[config.mk]
export PLATFORM = ihp-sg13g2
export DESIGN_NAME = jk_stim_driver_flat
export DESIGN_NICKNAME = d
export VERILOG_FILES = /design/src/rtl/jk_stim_driver_pkg.sv /design/src/rtl/jk_stim_driver_if.sv /design/src/rtl/jk_cmd_fifo.sv /design/src/rtl/jk_stim_driver.sv /design/src/flat_wrapper.sv
export SDC_FILE = /design/constraint.sdc
export NUM_CORES = 1
export LEC_CHECK = 0
export BUFFER_PORTS_ARGS = -buffer_cell sg13g2_buf_2
export CAP_MARGIN = 20
export CELL_PAD_IN_SITES_DETAIL_PLACEMENT = 1
export CELL_PAD_IN_SITES_GLOBAL_PLACEMENT = 1
export CORE_AREA = 18 18 103 106
export CTS_CLUSTER_SIZE = 8
export DETAILED_ROUTE_END_ITERATION = 12
export DIE_AREA = 0 0 121 124
export PLACE_DENSITY_LB_ADDON = 0.1
export SETUP_SLACK_MARGIN = 0.5
export SYNTH_ARGS = -nofsm -noshare
export SYNTH_HDL_FRONTEND = slang
export SYNTH_SLANG_ARGS = --single-unit
export TNS_END_PERCENT = 30
[constraint.sdc]
create_clock -name clk -period 1.14 [get_ports clk]
set_input_delay 0.114 -clock clk [delete_from_list [all_inputs] [get_ports clk]]
set_output_delay 0.114 -clock clk [all_outputs]
set_load 0.03 [all_outputs]
[src/rtl/jk_stim_driver_pkg.sv]
// Shared types for the jk_ff stimulus driver.
//   jk_op_t  : 2-bit command opcode; the encoding is exactly {j, k}.
//   jk_cmd_t : queued command {op, cnt}; the op is replayed cnt+1 cycles.
//   jk_next  : next-state function of a JK flop (also reused by benches).
package jk_pkg;

    // Width of the cnt field carried in jk_cmd_t.
    // The driver's CNT_W parameter must match it.
    localparam int unsigned JK_CNT_W = 4;

    typedef enum logic [1:0] {
        OpHold = 2'b00,
        OpClr  = 2'b01,
        OpSet  = 2'b10,
        OpTog  = 2'b11
    } jk_op_t;

    typedef struct packed {
        jk_op_t                op;
        logic [JK_CNT_W-1:0]   cnt;
    } jk_cmd_t;

    function automatic logic jk_next(input logic q, input logic j, input logic k);
        logic nq;
        case ({j, k})
            2'b00:   nq = q;
            2'b01:   nq = 1'b0;
            2'b10:   nq = 1'b1;
            default: nq = ~q;
        endcase
        return nq;
    endfunction

endpackage

[src/rtl/jk_stim_driver_if.sv]
// Command handshake bundle for jk_stim_driver.
//   cmd_valid : command offered
//   cmd_ready : driver can accept (FIFO not full)
//   cmd_op    : opcode, see jk_op_t
//   cmd_cnt   : repeat count, op is driven cmd_cnt+1 cycles
// master = command source, slave = jk_stim_driver.
interface jk_stim_driver_if
    import jk_pkg::*;
#(
    parameter int unsigned CNT_W = JK_CNT_W
) ();

    logic             cmd_valid;
    logic             cmd_ready;
    jk_op_t           cmd_op;
    logic [CNT_W-1:0] cmd_cnt;

    modport master (
        output cmd_valid,
        output cmd_op,
        output cmd_cnt,
        input  cmd_ready
    );

    modport slave (
        input  cmd_valid,
        input  cmd_op,
        input  cmd_cnt,
        output cmd_ready
    );

endinterface

[src/rtl/jk_cmd_fifo.sv]
// Synchronous command FIFO of jk_cmd_t, DEPTH entries (power of two, >= 2).
//   clk, rst : clock and synchronous active-high reset (flushes the FIFO)
//   push     : write wdata at the tail (ignored while full)
//   wdata    : command to write
//   pop      : advance the head (ignored while empty)
//   rdata    : current head entry (valid while !empty)
//   full     : occupancy == DEPTH
//   empty    : occupancy == 0
module jk_cmd_fifo
    import jk_pkg::*;
#(
    parameter int unsigned DEPTH = 4
) (
    input  logic    clk,
    input  logic    rst,
    input  logic    push,
    input  jk_cmd_t wdata,
    input  logic    pop,
    output jk_cmd_t rdata,
    output logic    full,
    output logic    empty
);

    localparam int unsigned AW = $clog2(DEPTH);
    localparam logic [AW:0] FULL_CNT = (AW + 1)'(DEPTH);

    jk_cmd_t       mem_q [DEPTH];
    logic [AW-1:0] wr_ptr_q;
    logic [AW-1:0] rd_ptr_q;
    logic [AW:0]   count_q;
    logic          do_push;
    logic          do_pop;

    assign full    = (count_q == FULL_CNT);
    assign empty   = (count_q == '0);
    assign do_push = push && !full;
    assign do_pop  = pop && !empty;
    assign rdata   = mem_q[rd_ptr_q];

    // Pointers are exactly AW bits wide, so they wrap on their own.
    always_ff @(posedge clk) begin
        if (rst) begin
            wr_ptr_q <= '0;
            rd_ptr_q <= '0;
            count_q  <= '0;
        end else begin
            if (do_push) begin
                wr_ptr_q <= wr_ptr_q + 1'b1;
            end
            if (do_pop) begin
                rd_ptr_q <= rd_ptr_q + 1'b1;
            end
            case ({do_push, do_pop})
                2'b10:   count_q <= count_q + 1'b1;
                2'b01:   count_q <= count_q - 1'b1;
                default: count_q <= count_q;
            endcase
        end
    end

    // Storage needs no reset: entries are only read while counted as valid.
    always_ff @(posedge clk) begin
        if (do_push) begin
            mem_q[wr_ptr_q] <= wdata;
        end
    end

endmodule

[src/rtl/jk_stim_driver.sv]
// Command-driven stimulus stage generating J/K for a downstream jk_ff.
// Commands {op, cnt} are queued in a FIFO and each op is replayed on j/k
// for cnt+1 cycles; consecutive commands follow each other with no gap.
//   clk, rst : clock and synchronous active-high reset
//   bus      : command handshake (slave side)
//   j, k     : registered J/K to the flop
//   busy     : a command is running or queued
//   q        : Q fed back from the flop (checker only)
//   exp_q    : modelled Q (checker only)
//   err      : sticky Q mismatch flag (checker only)
// Build option: define JK_STIM_CHECK_EN to include the Q checker; otherwise
// exp_q and err are tied to 0 and q is ignored.
module jk_stim_driver
    import jk_pkg::*;
#(
    parameter int unsigned DEPTH = 4,
    parameter int unsigned CNT_W = JK_CNT_W
) (
    input  logic               clk,
    input  logic               rst,
    jk_stim_driver_if.slave    bus,
    output logic               j,
    output logic               k,
    output logic               busy,
    input  logic               q,
    output logic               exp_q,
    output logic               err
);

    typedef enum logic [0:0] {StIdle, StRun} state_e;

    state_e              state_q, state_d;
    logic [JK_CNT_W-1:0] rem_q, rem_d;
    logic                j_q, j_d;
    logic                k_q, k_d;

    jk_cmd_t push_cmd;
    jk_cmd_t head;
    logic    fifo_full;
    logic    fifo_empty;
    logic    pop;

    assign push_cmd.op  = bus.cmd_op;
    assign push_cmd.cnt = JK_CNT_W'(bus.cmd_cnt);

    // Ready comes from registered occupancy only: no path from cmd_valid.
    assign bus.cmd_ready = !fifo_full;

    jk_cmd_fifo #(
        .DEPTH (DEPTH)
    ) u_fifo (
        .clk   (clk),
        .rst   (rst),
        .push  (bus.cmd_valid),
        .wdata (push_cmd),
        .pop   (pop),
        .rdata (head),
        .full  (fifo_full),
        .empty (fifo_empty)
    );

    always_ff @(posedge clk) begin
        if (rst) begin
            state_q <= StIdle;
            rem_q   <= '0;
            j_q     <= 1'b0;
            k_q     <= 1'b0;
        end else begin
            state_q <= state_d;
            rem_q   <= rem_d;
            j_q     <= j_d;
            k_q     <= k_d;
        end
    end

    always_comb begin
        state_d = state_q;
        rem_d   = rem_q;
        j_d     = j_q;
        k_d     = k_q;
        pop     = 1'b0;
        unique case (state_q)
            StIdle: begin
                if (!fifo_empty) begin
                    pop          = 1'b1;
                    rem_d        = head.cnt;
                    {j_d, k_d}   = head.op;
                    state_d      = StRun;
                end else begin
                    j_d = 1'b0;
                    k_d = 1'b0;
                end
            end
            StRun: begin
                if (rem_q != '0) begin
                    rem_d = rem_q - 1'b1;
                end else if (!fifo_empty) begin
                    // Load the next command on the last cycle: no bubble.
                    pop        = 1'b1;
                    rem_d      = head.cnt;
                    {j_d, k_d} = head.op;
                end else begin
                    j_d     = 1'b0;
                    k_d     = 1'b0;
                    state_d = StIdle;
                end
            end
            default: state_d = StIdle;
        endcase
    end

    assign j    = j_q;
    assign k    = k_q;
    assign busy = (state_q == StRun) || !fifo_empty;

`ifdef JK_STIM_CHECK_EN
    logic exp_q_q;
    logic err_q;

    always_ff @(posedge clk) begin
        if (rst) begin
            exp_q_q <= 1'b0;
            err_q   <= 1'b0;
        end else begin
            exp_q_q <= jk_next(exp_q_q, j_q, k_q);
            if (q != exp_q_q) begin
                err_q <= 1'b1;
            end
        end
    end

    assign exp_q = exp_q_q;
    assign err   = err_q;
`else
    logic unused_q;
    assign unused_q = q;
    assign exp_q    = 1'b0;
    assign err      = 1'b0;
`endif

endmodule

[src/flat_wrapper.sv]
// flat-port wrapper written by rule: the top's interface ports become plain ports
module jk_stim_driver_flat import jk_pkg::*;
#(
    parameter int unsigned DEPTH = 4,
    parameter int unsigned CNT_W = JK_CNT_W
)
  (clk, rst, j, k, busy, q, exp_q, err, bus_cmd_valid, bus_cmd_op, bus_cmd_cnt, bus_cmd_ready);
  jk_stim_driver_if #(.CNT_W(CNT_W)) bus_i ();
  input  logic clk;
  input  logic rst;
  output logic j;
  output logic k;
  output logic busy;
  input  logic q;
  output logic exp_q;
  output logic err;
  input wire logic [$bits(bus_i.cmd_valid)-1:0] bus_cmd_valid;
  input wire logic [$bits(bus_i.cmd_op)-1:0] bus_cmd_op;
  input wire logic [$bits(bus_i.cmd_cnt)-1:0] bus_cmd_cnt;
  output wire logic [$bits(bus_i.cmd_ready)-1:0] bus_cmd_ready;
  assign bus_i.cmd_valid = bus_cmd_valid;
  assign bus_i.cmd_op = bus_cmd_op;
  assign bus_i.cmd_cnt = bus_cmd_cnt;
  assign bus_cmd_ready = bus_i.cmd_ready;
  jk_stim_driver #(.DEPTH(DEPTH), .CNT_W(CNT_W)) u_core (.clk(clk), .rst(rst), .bus(bus_i), .j(j), .k(k), .busy(busy), .q(q), .exp_q(exp_q), .err(err));
endmodule
[ihp-sg13g2_excerpts/config.mk]
# From ihp-sg13g2/config.mk (excerpt)
# The design's config.mk overrides what is set with ?=.
export DONT_USE_CELLS += \
sg13g2_lgcp_1 \
sg13g2_sighold \
sg13g2_slgcp_1 \
sg13g2_dfrbp_2
export CORE_MARGIN ?= 17.5
export PLACE_DENSITY ?= 0.65
export MIN_ROUTING_LAYER    ?= Metal2
export MAX_ROUTING_LAYER    ?= Metal5
[ihp-sg13g2_excerpts/tech.lef]
# From ihp-sg13g2/lef/sg13g2_tech.lef (excerpt)
LAYER Metal1
  TYPE ROUTING ;
  DIRECTION HORIZONTAL ;
  PITCH 0.42 ;
  WIDTH 0.16 ;
END Metal1
LAYER Metal2
  TYPE ROUTING ;
  DIRECTION VERTICAL ;
  PITCH 0.48 ;
  WIDTH 0.20 ;
END Metal2
LAYER Metal3
  TYPE ROUTING ;
  DIRECTION HORIZONTAL ;
  PITCH 0.42 ;
  WIDTH 0.20 ;
END Metal3
LAYER Metal4
  TYPE ROUTING ;
  DIRECTION VERTICAL ;
  PITCH 0.48 ;
  WIDTH 0.20 ;
END Metal4
LAYER Metal5
  TYPE ROUTING ;
  DIRECTION HORIZONTAL ;
  PITCH 0.42 ;
  WIDTH 0.20 ;
END Metal5
# From ihp-sg13g2/lef/sg13g2_stdcell.lef (excerpt)
SITE CoreSite
  CLASS CORE ;
  SIZE 0.48 BY 3.78 ;
END CoreSite
[ihp-sg13g2_excerpts/setRC.tcl]
# From ihp-sg13g2/setRC.tcl (excerpt)
# Resistance in kohm and capacitance in pF, per um of wire. Final timing uses extracted values instead.
set_layer_rc -layer Metal2 -resistance 2.53519E-03 -capacitance 1.69121E-04
set_layer_rc -layer Metal3 -resistance 1.54329E-03 -capacitance 1.82832E-04
set_layer_rc -layer Metal4 -resistance 6.31424E-04 -capacitance 1.66454E-04
set_layer_rc -layer Metal5 -resistance 6.84051E-04 -capacitance 8.57431E-05
set_wire_rc -signal -resistance 2.07259E-03 -capacitance 1.73072E-04
set_wire_rc -clock -resistance 2.48603E-03 -capacitance 1.44812E-04
[ihp-sg13g2_excerpts/cells.lib]
/* Parts of the Liberty data used for synthesis and timing (excerpt, values as in the source). It
   holds, for a selection of cell families, the type with the most instances after synthesis. It
   also covers part of the worst setup path after layout. Delay tables are given for some arcs of
   that path. Other cells, attributes and tables are omitted. */
/* ihp-sg13g2/lib/sg13g2_stdcell_typ_1p20V_25C.lib */
library (sg13g2_stdcell_typ_1p20V_25C) {
  delay_model : table_lookup;
  capacitive_load_unit (1,pf);
  leakage_power_unit : "1pW";
  time_unit : "1ns";
  voltage_unit : "1V";
  nom_temperature : 25;
  nom_voltage : 1.2;
  operating_conditions (sg13g2_stdcell_typ_1p20V_25C) {
    process : 1;
    temperature : 25;
    voltage : 1.2;
  }
  lu_table_template (TIMING_DELAY_7x7ds1) {
    variable_1 : input_net_transition;
    variable_2 : total_output_net_capacitance;
  }
  cell (sg13g2_and4_1) {
    area : 14.5152;
    pin (X) {
      direction : "output";
      function : "(A*B*C*D)";
      timing () {
        related_pin : "C";
        timing_sense : positive_unate;
        timing_type : combinational;
        cell_fall (TIMING_DELAY_7x7ds1) {
          index_1 ("0.0186, 0.0966, 0.174, 0.3294, 0.6408, 1.263, 2.5074");
          index_2 ("0.001, 0.0234, 0.039, 0.0648, 0.108, 0.18, 0.3");
          values ( \
            "0.072987, 0.131599, 0.166804, 0.2243, 0.32015, 0.479314, 0.744203", \
            "0.111721, 0.171103, 0.206437, 0.264028, 0.359763, 0.518955, 0.783803", \
            "0.138432, 0.19938, 0.234746, 0.292333, 0.388277, 0.547593, 0.81249", \
            "0.177515, 0.241537, 0.277022, 0.334739, 0.430552, 0.589979, 0.854883", \
            "0.231594, 0.303285, 0.33866, 0.396424, 0.491983, 0.651301, 0.916153", \
            "0.2974, 0.38138, 0.419438, 0.476439, 0.572571, 0.730713, 0.995697", \
            "0.374288, 0.477286, 0.519, 0.579649, 0.674604, 0.833855, 1.09852" \
          );
        }
      }
    }
    pin (A) {
      direction : "input";
      capacitance : 0.00236977;
    }
    pin (B) {
      direction : "input";
      capacitance : 0.00249579;
    }
    pin (C) {
      direction : "input";
      capacitance : 0.00249119;
    }
    pin (D) {
      direction : "input";
      capacitance : 0.00249915;
    }
  }
  cell (sg13g2_buf_1) {
    area : 7.2576;
    pin (X) {
      direction : "output";
      function : "A";
      timing () {
        related_pin : "A";
        timing_sense : positive_unate;
        timing_type : combinational;
        cell_fall (TIMING_DELAY_7x7ds1) {
          index_1 ("0.0186, 0.0966, 0.174, 0.3294, 0.6408, 1.263, 2.5074");
          index_2 ("0.001, 0.0234, 0.039, 0.0648, 0.108, 0.18, 0.3");
          values ( \
            "0.0526983, 0.107891, 0.142774, 0.200168, 0.296146, 0.455843, 0.722237", \
            "0.0854813, 0.142136, 0.177085, 0.234525, 0.330515, 0.491617, 0.756459", \
            "0.105421, 0.163464, 0.198522, 0.256115, 0.352066, 0.511884, 0.778005", \
            "0.132725, 0.194589, 0.229552, 0.287209, 0.383192, 0.54323, 0.809102", \
            "0.16867, 0.237272, 0.27227, 0.32979, 0.425438, 0.585066, 0.851331", \
            "0.212305, 0.292907, 0.329177, 0.387075, 0.482603, 0.641712, 0.908017", \
            "0.262584, 0.362418, 0.402889, 0.463657, 0.559591, 0.719389, 0.985341" \
          );
        }
      }
    }
    pin (A) {
      direction : "input";
      capacitance : 0.00226339;
    }
  }
  cell (sg13g2_dfrbpq_1) {
    area : 48.9888;
    cell_leakage_power : 510.516;
    pin (Q) {
      direction : "output";
      function : "IQ";
    }
    pin (CLK) {
      direction : "input";
      capacitance : 0.00276968;
    }
    pin (D) {
      direction : "input";
      capacitance : 0.00141962;
    }
    pin (RESET_B) {
      direction : "input";
      capacitance : 0.00508666;
    }
    ff (IQ,IQN) {
      clear : "RESET_B'";
      clocked_on : "CLK";
      next_state : "D";
    }
  }
  cell (sg13g2_mux2_1) {
    area : 18.144;
    cell_leakage_power : 246.339;
    pin (X) {
      direction : "output";
      function : "(!S*A0)+(S*A1)";
    }
    pin (A0) {
      direction : "input";
      capacitance : 0.00278055;
    }
    pin (A1) {
      direction : "input";
      capacitance : 0.00288461;
    }
    pin (S) {
      direction : "input";
      capacitance : 0.00505031;
    }
  }
  cell (sg13g2_nor2_1) {
    area : 7.2576;
    cell_leakage_power : 82.9235;
    pin (Y) {
      direction : "output";
      function : "!(A+B)";
    }
    pin (A) {
      direction : "input";
      capacitance : 0.00304068;
    }
    pin (B) {
      direction : "input";
      capacitance : 0.00291906;
    }
  }
  cell (sg13g2_nor4_1) {
    area : 10.8864;
    pin (Y) {
      direction : "output";
      function : "!(A+B+C+D)";
      timing () {
        related_pin : "D";
        timing_sense : negative_unate;
        timing_type : combinational;
        cell_rise (TIMING_DELAY_7x7ds1) {
          index_1 ("0.0186, 0.0966, 0.174, 0.3294, 0.6408, 1.263, 2.5074");
          index_2 ("0.001, 0.0234, 0.039, 0.0648, 0.108, 0.18, 0.3");
          values ( \
            "0.0712824, 0.340684, 0.524092, 0.827121, 1.33399, 2.17858, 3.58569", \
            "0.0957404, 0.36616, 0.550425, 0.854404, 1.36177, 2.2068, 3.61504", \
            "0.114737, 0.393262, 0.577371, 0.881373, 1.38924, 2.23396, 3.64324", \
            "0.142229, 0.450934, 0.636209, 0.939482, 1.44672, 2.29249, 3.70033", \
            "0.181979, 0.553765, 0.752806, 1.06226, 1.56895, 2.41377, 3.82111", \
            "0.239627, 0.705366, 0.941185, 1.28362, 1.81035, 2.65385, 4.05714", \
            "0.326447, 0.919395, 1.21411, 1.62979, 2.23262, 3.13332, 4.55137" \
          );
        }
      }
    }
    pin (A) {
      direction : "input";
      capacitance : 0.00298675;
    }
    pin (B) {
      direction : "input";
      capacitance : 0.003003;
    }
    pin (C) {
      direction : "input";
      capacitance : 0.00297233;
    }
    pin (D) {
      direction : "input";
      capacitance : 0.00283259;
    }
  }
}
=== Yosys cells after proc, flatten, opt, wreduce, memory -nomap -nowiden ===
Memory sizes are Yosys's and may differ from the RTL's. A register that Yosys moved wholly into a read port is not among the register bits.
Index checks and enable logic that the tools add are counted.

* Add/sub/neg operators: 5
* Multiply operators: 0
* Div/mod/pow operators: 0
* $lt $le $gt $ge: 0
* Equality and inequality tests: 4
* Shifts and indexed selects: 0
* Muxes and demuxes: 19
* Bitwise gates (word level): 1
* Reduce and logical (&&, ||, !) cells: 8

{| class="wikitable"
|+ Operators by type and width
! cell !! count
|-
| $mux W1 || 9
|-
| $mux W4 || 2
|-
| $pmux W1 S2 || 4
|-
| $pmux W4 S2 || 1
|-
| $pmux W3 S2 || 1
|-
| $add A2 B1 Y2 const B || 2
|-
| $mux W2 || 2
|-
| $reduce_bool A4 Y1 || 1
|-
| $sub A4 B1 Y4 const B || 1
|-
| $add A3 B1 Y3 const B || 1
|-
| $eq A3 B3 Y1 const B || 1
|-
| $logic_not A3 Y1 || 1
|-
| $sub A3 B1 Y3 const B || 1
|-
| $eq A2 B1 Y1 const B || 1
|-
| $eq A2 B2 Y1 const B || 1
|-
| $logic_and A1 B1 Y1 || 2
|-
| $logic_not A1 Y1 || 2
|-
| $ne A2 B2 Y1 const B || 1
|-
| $reduce_bool A2 Y1 || 1
|-
| $logic_or A1 B1 Y1 || 1
|-
| $not A1 Y1 || 1
|}

* Register bits: 14
* Latch bits: 0
* Bits in writable memories: 24
* Bits in read-only memories: 0
* Output and inout bits: 6
* Logic and storage cells: 45
* Memories: 1

{| class="wikitable"
|+ Memories
! name !! depth !! width !! rd ports !! clocked after Yosys merged registers in !! write ports !! line !! RTL
|-
| u_core.u_fifo.mem_q || 4 || 6 || 1 || 1 || 1 || jk_cmd_fifo.sv:27 || <nowiki>jk_cmd_t mem_q [DEPTH];</nowiki>
|}

=== Logic depth before layout (Yosys ltp) ===
* Word-level depth: 7
* Mapped depth: 7
* Gate-level depth less buffers: 5

=== Cells and area by module ===
Synthesis repeated with hierarchy kept, for this count alone.

* Cell total of the unflattened synthesis: 167
* Area total of the unflattened synthesis: 3,677.8 µm²

{| class="wikitable"
|+ Modules (own cells, without submodules)
! module !! instances !! cells each !! area each (µm²)
|-
| jk_cmd_fifo || 1 || 120 || 2,904.9
|-
| jk_stim_driver || 1 || 47 || 772.9
|}

=== Worst setup path after synthesis ===
OpenSTA, ideal clock, no wires.

* Kind: flip-flop to flip-flop
* Start point: register u_core.u_fifo.count_q[0]
* End point: memory u_core.u_fifo.mem_q[2][0] (netlist name)
* Setup time: 0.122 ns
* Data arrival time: 0.892 ns
* Data required time: 1.018 ns
* Slack: 0.127 ns
* Stages on the path, launching flop included: 8
* Buffers on the path: 2
* Clock period less this slack: 1.013 ns
* Cell sequence: dfrbpq_1 > buf_16 > or2_2 > nor2_2 > inv_2 > nand4_1 > buf_2 > mux2_1

* Word-level cells in the longest chain between the ends: 5

{| class="wikitable"
|+ RTL lines
! element !! line !! RTL
|-
| start: declaration || jk_cmd_fifo.sv:30 || <nowiki>logic [AW:0] count_q;</nowiki>
|-
| start signal: assignment || jk_cmd_fifo.sv:54 || <nowiki>2'b10: count_q <= count_q + 1'b1;</nowiki>
|-
| start signal: assignment || jk_cmd_fifo.sv:55 || <nowiki>2'b01: count_q <= count_q - 1'b1;</nowiki>
|-
| start signal: assignment || jk_cmd_fifo.sv:56 || <nowiki>default: count_q <= count_q;</nowiki>
|-
| $eq A3 B3 Y1 || jk_cmd_fifo.sv:34 || <nowiki>assign full = (count_q == FULL_CNT);</nowiki>
|-
| $logic_not A1 Y1 || -- ||
|-
| net bus_cmd_ready || flat_wrapper.sv:20 || <nowiki>output wire logic [$bits(bus_i.cmd_ready)-1:0] bus_cmd_ready;</nowiki>
|-
| $logic_and A1 B1 Y1 || jk_cmd_fifo.sv:36 || <nowiki>assign do_push = push && !full;</nowiki>
|-
| $mux W1 || jk_cmd_fifo.sv:63 || <nowiki>if (do_push) begin</nowiki>
|-
| $mux W1 (not written as such) || jk_cmd_fifo.sv:64 || <nowiki>mem_q[wr_ptr_q] <= wdata;</nowiki>
|-
| end: declaration || jk_cmd_fifo.sv:27 ||
|}

The timed path passes the listed nets, and every way through them passes these cells.

=== Worst setup path after layout ===
* Start point: register u_core.rem_q[1]
* End point: register u_core.u_fifo.count_q[2]

* Word-level cells in the longest chain between the ends: 6

{| class="wikitable"
|+ RTL lines
! element !! line !! RTL
|-
| start: declaration || jk_stim_driver.sv:33 || <nowiki>logic [JK_CNT_W-1:0] rem_q, rem_d;</nowiki>
|-
| start signal: assignment || jk_stim_driver.sv:70 || <nowiki>rem_q <= rem_d;</nowiki>
|-
| $reduce_bool A4 Y1 * || jk_stim_driver.sv:95 || <nowiki>if (rem_q != '0) begin</nowiki>
|-
| $mux W1 * || jk_stim_driver.sv:95 ||
|-
| $pmux W1 S2 * || jk_stim_driver.sv:82 || <nowiki>unique case (state_q)</nowiki>
|-
| $logic_and A1 B1 Y1 * || jk_cmd_fifo.sv:37 || <nowiki>assign do_pop = pop && !empty;</nowiki>
|-
| $eq A2 B1 Y1 / $eq A2 B2 Y1 (equally long branches) || jk_cmd_fifo.sv:53 || <nowiki>case ({do_push, do_pop})</nowiki>
|-
| $pmux W3 S2 / $reduce_bool A2 Y1 (equally long branches) || -- ||
|}

Mark *: on every way between the ends. The rest lies on a longest branch, timed or not.
A chain may end at the register's enable or synchronous reset.

=== The excerpt's cells in the synthesized netlist ===
{| class="wikitable"
|+ Cells by type
! cell !! count !! area of all instances (µm²)
|-
| dfrbpq_1 || 40 || 1,959.6
|-
| mux2_1 || 25 || 453.6
|-
| nor2_1 || 11 || 79.8
|-
| buf_1 || 4 || 29.0
|-
| nor4_1 || 3 || 32.7
|-
| and4_1 || 1 || 14.5
|-
| types not in the excerpt (30) || 73 || 948.7
|-
| all cells || 157 || 3,517.9
|}

=== Slew, load and delay along the final worst setup path ===
Loads are pin plus wire capacitance. Wire resistance can move a delay away from a plain table lookup.

* Kind: flip-flop to flip-flop
* Launch clock arrival: 0.2188 ns

{| class="wikitable"
|+ Arc by arc
! cell !! timing arc !! edges !! wire delay to the input (ns) !! slew at the input (ns) !! load (pF) !! cell delay (ns)
|-
| dfrbpq_1 || CLK to Q || rise to fall || 0.0000 || 0.0459 || 0.0078 || 0.1842
|-
| or4_1 || A to X || fall to fall || 0.0001 || 0.0331 || 0.0134 || 0.2391
|-
| buf_1 || A to X || fall to fall || 0.0001 || 0.0748 || 0.0082 || 0.0944
|-
| and2_1 || B to X || fall to fall || 0.0001 || 0.0356 || 0.0333 || 0.1479
|-
| and4_1 || C to X || fall to fall || 0.0007 || 0.1092 || 0.0057 || 0.1285
|-
| nor4_1 || D to Y || fall to rise || 0.0001 || 0.0317 || 0.0018 || 0.0852
|}

* Data arrival time: 1.0991 ns
* Data required time: 1.2180 ns
* Slack: 0.1189 ns

==> results.tsv <==
metric	value	unit
Placer Congestion	0.449	
Metal4 Wirelength	148	um
max_cap viols	0	
fraction of layout cells with a size suffix above 1	19.0	%
Comb power frac	18.3	%
Netlist cell types	36	
Mapped Avg Cell Area	22.4	um^2
hold_buf cts	0	
crit path launch	u_core.rem_q[1]	
Reg power frac	63.9	%
startpoint types	register	
min cycle time layout	1020	ps
Ys Warns	1	
Area Overhead vs Synth	24.3	%
worst r2r src	u_core.rem_q[1]	
slew at the pin closest to its max-slew limit	187	ps
hold_sp	rst	
largest net degree at the start of global routing	9	
Worst-path clk slew	50	ps
VDD IR max	0.0103	V
critical path arrival	1100	ps
status	finished, final reports clean	
Max Buffers Root-to-Sink	2	
CTS sink count	40	
Internal	3.10	mW
routed len/inst	24.7	um
post-synthesis cell area	3520	um^2
relative slew slack	92.5	%
grt ovf	0	
Final #Nets	253	
switching part of the total	19.4	%
floorplan die height	124	um
num tapcells	0	
# IOs	16	
period utilisation layout	89.6	%
Num CTS Buffers	9	
WP data required	1220	ps
sequential share of the synthesized area	55.7	%
# H-tree levels	3	
Pleak	186	nW
HP Class	input port to register	
initial antenna violation count	0	
RSZ-0062 raised after global routing	yes	
core area	7340	um^2
cells after synthesis	157	
Root Buffer	buf_4	
Starting DRT DRC Count	73	
Top FF cell, synth	dfrbpq_1	
clk_skew	6.13	ps
setup TNS	0	ps
placed cells	219	
final hold viol count	0	
Die Wd	121	um
max-fanout violation count	0	
die area	15000	um^2
Pre-Repair DR Iteration Count	5	
Routed WL	6140	um
number of synthesized register bits	40	
Clock Latency Late Sink	220	ps
Metal3 routed WL	2410	um
cell area power density	880	nW/um^2
wl on Metal2	3570	um
DRC	0	
total global-route track usage	5.85	%
Vias/cell	5.69	
via count	1411	
ANT nets after route	0	
Psw	0.747	mW
Fillers	457	
clock share of power	17.7	%
Critical Path End Type	register	
FP Rows	23	
Final Non-Filler Cells	248	
Crit Path Max Fanout	6	
ant diodes	0	
DPL Wire Length	4420	um
total area of sequential cells	1960	um^2
Initial Utilization	47.9	%
Port Buf Inserts	12	
clock tree from TritonCTS	built	
Peak Freq	979	MHz
Max Transition Viols Final	0	
first-pass GRT wire length	9570	um
final setup vio count	0	
vias in the first global route	1522	
Crit Path Class	register to register	
Multi-input gate area	1450	um^2
-- synthesized netlist by cell type, drive strengths merged, types with 4 or more instances --
cell type,number,area (um^2)
dfrbpq,40,1960
mux2,25,454
nor2,12,90.7
buf,9,111
a21oi,8,83.5
nand2,7,54.4
mux4,6,229
a22oi,5,54.2
o21ai,5,45.4
and2,4,36.3
inv,4,23.6
xnor2,4,58.1
-- kinds of logic (layout without fill, tap and decap cells) --
family | after synthesis | count (layout) | share of synthesized area [%]
multiplexers | 31 | 31 | 19.4
XOR/XNOR | 5 | 5 | 2.06
other | 2 | 42 | 0.413
AND/OR/NAND/NOR | 42 | 42 | 11.1
flip-flops | 40 | 40 | 55.7
AO/OA/AOI/OAI | 24 | 24 | 7.52
buffers and inverters | 13 | 64 | 3.82
-- what timing repair did --
| item | 4_1_cts | 5_1_grt |
|---|---|---|
| endpoints found under the setup margin | 44 | 44 |
| setup buffers | 7 | 6 |
| gates resized for setup | 13 | 4 |
| pin swaps | 7 | 9 |
-- sequential cells by signal, summed over array words and instances (netlist names), named ones only --
signal,count
u_core.rem_q,4
u_core.u_fifo.wr_ptr_q,2
u_core.u_fifo.rd_ptr_q,2
u_core.state_q,1
u_core.u_fifo.count_q,3
u_core.j,1
u_core.k,1
u_core.u_fifo.mem_q,24
-- metrics by stage --
step / utilization, % / cell area (um^2) / power [mW] / setup WS, ps / hold slack (ps)
floorplan: - / 3810 / 2.94 / 156 / 170
global placement: 54.2 / 3980 / 3.07 / 3.49 / 305
detailed placement: 54.2 / 3980 / 3.11 / -28.4 / 311
CTS: 58.4 / 4290 / 3.84 / 142 / 75.3
global route: 59.5 / 4370 / 4.02 / 42.6 / 70.0
finish: 59.5 / 4370 / 3.85 / 119 / 81.0
-- power groups by stage --
| stage | Sequential [mW] | Combinational (mW) | Clock, mW |
|---|---|---|---|
| after global routing | 2.49 | 0.776 | 0.758 |
| after global placement | 2.47 | 0.600 | 0 |
| after CTS | 2.46 | 0.672 | 0.702 |
| after detailed placement | 2.48 | 0.622 | 0 |
| after floorplan | 2.45 | 0.489 | 0 |
| final | 2.46 | 0.706 | 0.683 |
-- layout by cell type, fill, tap and decap left out, drive strengths merged, types with 2 or more instances in the layout --
cell type  count
or2            3
a21o           3
inv            4
tielo          2
nand2          7
nor4           3
xnor2          4
nor2          12
o21ai          5
nand3          2
a22oi          5
nor2b          3
a21oi          8
dfrbpq        40
mux2          25
tiehi         40
a221oi         3
and2           4
mux4           6
nor3           3
buf           60
-- per-layer routing --
layer | part of all wire (%) | vias to the layer above | global-route usage [%]
Metal1 | - | 741 | -
Metal2 | 58 | 650 | 15.7
Metal3 | 39 | 20 | 8.45
Metal4 | 2.4 | 0 | 0
Metal5 | 0 | - | 0
-- final timing paths --
path | to | slack, ps | cells past startpoint
min | u_core.state_q | 80 | 2
max reg2reg | u_core.u_fifo.count_q[2] | 120 | 5
max | u_core.u_fifo.count_q[2] | 120 | 5
min reg2reg | u_core.u_fifo.mem_q[2][2] | 320 | 1
-- area by class of cell --
| cell class | instances | area share (%) |
|---|---|---|
| clock buffers | 16 | 4.15 |
| inverters | 4 | 0.622 |
| multi-input cells | 102 | 33.1 |
| flip-flops and latches | 40 | 44.9 |
| tie cells | 42 | 6.97 |
| repair buffers | 44 | 10.3 |
-- critical path, cell delays in order (launching register included) --
cell      delay [ps]
dfrbpq_1         180
or4_1            240
buf_1             90
and2_1           150
and4_1           130
nor4_1            90
(Power assumes the default switching activity.)
